## src/rtl/sfx_trigger_sequencer.sv

```systemverilog
// Queues one-shot sound-effect requests and issues scanline/frame-timed snare_trigger pulses.
// Optional build macro SFX_COALESCE_EN: merge bursts into one pending request, no overflow.
module sfx_trigger_sequencer #(
  parameter int NUM_SRC     = 4,
  parameter int QUEUE_DEPTH = 4,
  parameter int HOLD_LINES  = 4,
  parameter int GAP_FRAMES  = 12
) (
  input  logic               clk,
  input  logic               reset,
  input  logic [NUM_SRC-1:0] event_req,
  input  logic               frame_end,
  input  logic [9:0]         pix_x,
  output logic               snare_trigger,
  output logic [2:0]         pending_count,
  output logic               busy,
  output logic               overflow
);

  typedef enum logic [1:0] {
    S_IDLE = 2'd0,
    S_HOLD = 2'd1,
    S_GAP  = 2'd2
  } state_t;

  localparam logic [7:0] HOLD_L = 8'(HOLD_LINES);
  localparam logic [7:0] GAP_F  = 8'(GAP_FRAMES);
`ifdef SFX_COALESCE_EN
  localparam logic [7:0] QMAX   = 8'd1;
`else
  localparam logic [7:0] QMAX   = 8'(QUEUE_DEPTH);
`endif

  state_t             state_q, state_d;
  logic [NUM_SRC-1:0] prev_req_q;
  logic [NUM_SRC-1:0] new_edges;
  logic [2:0]         pending_q, pending_d;
  logic [7:0]         line_q, line_d;
  logic [7:0]         frame_q, frame_d;
  logic               trig_q, trig_d;
  logic               deq;
  logic [7:0]         add;
  logic [7:0]         add_eff;
  logic [7:0]         sum;

  always_comb begin
    new_edges = event_req & ~prev_req_q;
    add = 8'd0;
    for (int i = 0; i < NUM_SRC; i++) begin
      add = add + 8'(new_edges[i]);
    end
  end

  // Line and frame counters only advance in their own state, so no event ever double-counts.
  always_comb begin
    state_d = state_q;
    line_d  = line_q;
    frame_d = frame_q;
    trig_d  = trig_q;
    deq     = 1'b0;
    case (state_q)
      S_IDLE: begin
        if (pending_q != 3'd0) begin
          state_d = S_HOLD;
          trig_d  = 1'b1;
          line_d  = 8'd0;
          deq     = 1'b1;
        end
      end
      S_HOLD: begin
        if (pix_x == 10'd0) begin
          line_d = line_q + 8'd1;
          if (line_q + 8'd1 == HOLD_L) begin
            state_d = S_GAP;
            trig_d  = 1'b0;
            frame_d = 8'd0;
          end
        end
      end
      S_GAP: begin
        if (frame_end) begin
          frame_d = frame_q + 8'd1;
          if (frame_q + 8'd1 == GAP_F) begin
            state_d = S_IDLE;
          end
        end
      end
      default: begin
        state_d = S_IDLE;
        trig_d  = 1'b0;
      end
    endcase
  end

  always_comb begin
    add_eff = add;
`ifdef SFX_COALESCE_EN
    if (state_q == S_HOLD) begin
      add_eff = 8'd0;
    end
`endif
    sum = {5'd0, pending_q} + add_eff - {7'd0, deq};
    if (sum > QMAX) begin
      pending_d = QMAX[2:0];
    end else begin
      pending_d = sum[2:0];
    end
  end

  always_ff @(posedge clk or posedge reset) begin
    if (reset) begin
      state_q    <= S_IDLE;
      prev_req_q <= '0;
      pending_q  <= 3'd0;
      line_q     <= 8'd0;
      frame_q    <= 8'd0;
      trig_q     <= 1'b0;
    end else begin
      state_q    <= state_d;
      prev_req_q <= event_req;
      pending_q  <= pending_d;
      line_q     <= line_d;
      frame_q    <= frame_d;
      trig_q     <= trig_d;
    end
  end

`ifdef SFX_COALESCE_EN
  assign overflow = 1'b0;
`else
  logic ovf_q;

  always_ff @(posedge clk or posedge reset) begin
    if (reset) begin
      ovf_q <= 1'b0;
    end else begin
      ovf_q <= (sum > QMAX);
    end
  end

  assign overflow = ovf_q;
`endif

  assign snare_trigger = trig_q;
  assign pending_count = pending_q;
  assign busy          = (state_q != S_IDLE);

endmodule

```

## config.mk

```make
export PLATFORM = ihp-sg13g2
export DESIGN_NAME = sfx_trigger_sequencer
export DESIGN_NICKNAME = d
export VERILOG_FILES = /design/src/rtl/sfx_trigger_sequencer.sv
export SDC_FILE = /design/constraint.sdc
export NUM_CORES = 1
export LEC_CHECK = 0
export BUFFER_PORTS_ARGS = -buffer_cell sg13g2_buf_2
export CAP_MARGIN = 0
export CORE_MARGIN = 20
export CORE_UTILIZATION = 62
export DETAILED_ROUTE_END_ITERATION = 8
export PLACE_DENSITY = 0.86
export SETUP_SLACK_MARGIN = 0.15
export SLEW_MARGIN = 30
export SYNTH_ARGS = -nofsm -noshare
export SYNTH_HDL_FRONTEND = slang
export SYNTH_SLANG_ARGS = --single-unit
```

## constraint.sdc

```tcl
create_clock -name clk -period 2.4 [get_ports clk]
set_clock_uncertainty 0.05 [all_clocks]
set_input_delay 0.12 -clock clk [delete_from_list [all_inputs] [get_ports clk]]
set_output_delay 0.12 -clock clk [all_outputs]
set_load 0.05 [all_outputs]
```

==> flow_summary.json <==
{
  "numnets_final": 276,
  "vias": 1743,
  "die_h_microns": 110,
  "syn_area_per_cell_sq_um": 13.9,
  "buffer_ports.inserted": 22,
  "drt_first_pass_iters": 4,
  "post-synth-top-count-cell": "o21ai_1",
  "run_status": "completed",
  "grt_use_total": 0.0698,
  "initial_antenna_violation_count": 0,
  "n_tap_cell": 0,
  "timing.fmax_ghz": 0.588,
  "cts-root-buf": "buf_4",
  "dpl.cell_count": 248,
  "drc": 0,
  "regArea_sq_um": 1320,
  "htreeDepth": 2,
  "rows": 17,
  "crit_fanout": 8,
  "netlist_instances": 222,
  "cts-resized-gates": 0,
  "worst_slew_margin_rel": 0.861,
  "netlist_area_sq_um": 3080,
  "antenna_cells_inserted": 0,
  "clk-insertion-delay-late_ps": 200,
  "yosys.area.top_type": "dfrbpq_1",
  "worst-slew-pin-transition_ps": 348,
  "largest_net_degree_at_the_start_of_global_routing": 9,
  "detailed_place_hpwl_microns": 4540,
  "die_area_sq_um": 12200,
  "detailedRoute.firstIterationViolations": 192,
  "areaGrowthSynthToFinish_pct": 12.0,
  "grt_pass1_wl_microns": 9760,
  "final.period_utilization": 0.708,
  "critical_path_capture_point_type": "flip-flop",
  "vdd_ir_drop_max_mv": 3.18,
  "post_layout_nonfiller_instances": 258,
  "postRouteAntennaNets": 0,
  "gr-total-overflow": 0,
  "yosys-top-cells-count": "o21ai_1 (39), nor2_1 (31), dfrbpq_1 (27)",
  "multi_input_gate_area_in_the_final_layout_sq_um": 1670,
  "boundaryPins": 23,
  "fanout_violations": 0,
  "vias_in_the_first_global_route": 1660,
  "final-setup-viol-count": 0,
  "rsz_0062_raised_after_global_routing": "false",
  "die_w_microns": 110,
  "hold_viol": 0,
  "postLayoutCellArea_sq_um": 3450,
  "post-cts-setup-buffers": 0,
  "hold_ws_ps": 100,
  "synthesis.yosys.warnings": 1,
  "synthDistinctLibCells": 30,
  "clk_path_buf_depth": 2,
  "slew_viol_final": 0,
  "placement.setup.worst_slack_ps": 758,
  "cp_data_required_time_ps": 2430,
  "cts_num_sinks": 27,
  "start_kind": "primary input",
  "pwr_density_cell_nw_per_um2": 306,
  "placement.cell_area_sq_um": 3310,
  "worstSetupPathType": "in -> reg",
  "drv_cap": 0,
  "ys_seq_area_frac": 0.430,
  "postSynthRegisterBits": 27,
  "vias_per_cell": 6.76,
  "cts.clk_slew.worst_paths_ps": 50,
  "cts-buffers-inserted": 5,
  "worstPathArrival_ps": 1730,
  "synthTopCellsByArea": "dfrbpq_1 (43%), o21ai_1 (11%), nor2_1 (7.3%)",
  "core_area_sq_um": 4500,
  "synth_flop_cell": "dfrbpq_1",
  "final.min_clock_period_ps": 1700,
  "n_fill_cell": 198,
  "fin_setup_tns_ps": 0,
  "drt-total-wl_microns": 5860,
  "layout-drive-gt1-share": 0.128,
  "yosysTopAreaCellShare": 0.430,
  "finalWeightedCongestion": 0.552,
  "routed_wire_length_per_instance_microns": 22.7,
  "cts_tree": "built",
  "holdCritPathClass": "in -> reg",
  "power.leakage_nw": 85.2,
  "floorplan.initialDensity": 0.684,
  "worst_slack_ps": 701,
  "synth.net_count": 239
}
[per-stage QoR]
stage	utilization	power [mW]
finish	0.766	1.06
CTS	0.766	1.06
detailed placement	0.734	0.884
global placement	0.734	0.874
floorplan	-	0.826
global route	0.766	1.09
[repair_timing]
item	4_1_cts	5_1_grt
endpoints found under the setup margin	0	0
hold buffers	4	0
hold endpoints to repair	4	0
[state kept, by name, indices dropped and copies added, names as in the netlist]
| register | cells |
|---|---|
| frame_q | 8 |
| snare_trigger | 1 |
| line_q | 8 |
| prev_req_q | 4 |
| state_q | 2 |
| pending_count | 3 |
| overflow | 1 |
[final timing paths]
kind / from / slack (ps) / end / depth (start not counted)
worst max register to register: pending_count[0] / 720 / overflow / 9
worst min-delay path: frame_end / 100 / frame_q[2] / 3
worst min register to register: frame_q[3] / 240 / frame_q[3] / 2
worst max-delay path: event_req[0] / 700 / overflow / 11
max in group asynchronous: reset / 1520 / pending_count[0] / 4
min in group asynchronous: reset / 230 / prev_req_q[3] / 2
[where the power goes]
| group | total (mW) | internal (mW) | switching (mW) |
|---|---|---|---|
| Combinational | 0.218 | 0.0833 | 0.135 |
| Sequential | 0.662 | 0.638 | 0.0235 |
| Clock | 0.175 | 0.0784 | 0.0969 |
[area by class of cell]
type	instances	area share
Multi-Input combinational cell	182	0.484
Sequential cell	27	0.383
Timing Repair Buffer	34	0.0936
Clock buffer	5	0.0210
Inverter	9	0.0158
Clock inverter	1	0.00158
[layer usage]
layer,routed length (microns),global-route usage,vias to the layer above
Metal2,2910,0.181,782
Metal4,540,0.00550,0
Metal1,-,-,869
Metal5,0,0,-
Metal3,2400,0.103,92
[cells in the final DEF, fill, tap and decap left out, drive strengths merged]
| cell type | netlist | routed |
|---|---|---|
| o21ai | 39 | 39 |
| buf | 4 | 35 |
| nor2 | 32 | 32 |
| dfrbpq | 27 | 27 |
| nand2 | 24 | 24 |
| a21oi | 12 | 12 |
| nand3 | 10 | 10 |
| nand2b | 10 | 10 |
| inv | 9 | 10 |
| nand4 | 7 | 7 |
| nor3 | 7 | 7 |
| nor4 | 6 | 6 |
| and2 | 6 | 6 |
| nor2b | 6 | 6 |
| or2 | 4 | 4 |
| a22oi | 4 | 4 |
| dlygate4sd3 | 0 | 4 |
| xnor2 | 3 | 3 |
| or3 | 3 | 3 |
| a21o | 2 | 2 |
| xor2 | 2 | 2 |
| nand3b | 2 | 2 |
| or4 | 1 | 1 |
| a221oi | 1 | 1 |
| and3 | 1 | 1 |
[critical path, cell delays in order]
cell,delay [ps]
dlygate4sd3_1,340
buf_2,80
nand2b_1,70
buf_1,150
a21oi_1,190
or3_2,170
nand3_1,160
and3_1,140
o21ai_1,90
nand4_1,140
nand3b_1,70
[cell families (layout without fill, tap and decap cells)]
family	after synthesis	count (layout)	share of synthesized area
AO/OA/AOI/OAI	58	58	0.177
XOR/XNOR	5	5	0.0236
buffers and inverters	13	49	0.0277
flip-flops	27	27	0.430
AND/OR/NAND/NOR	119	119	0.342
Note: power is estimated with default switching activity, not from simulation.
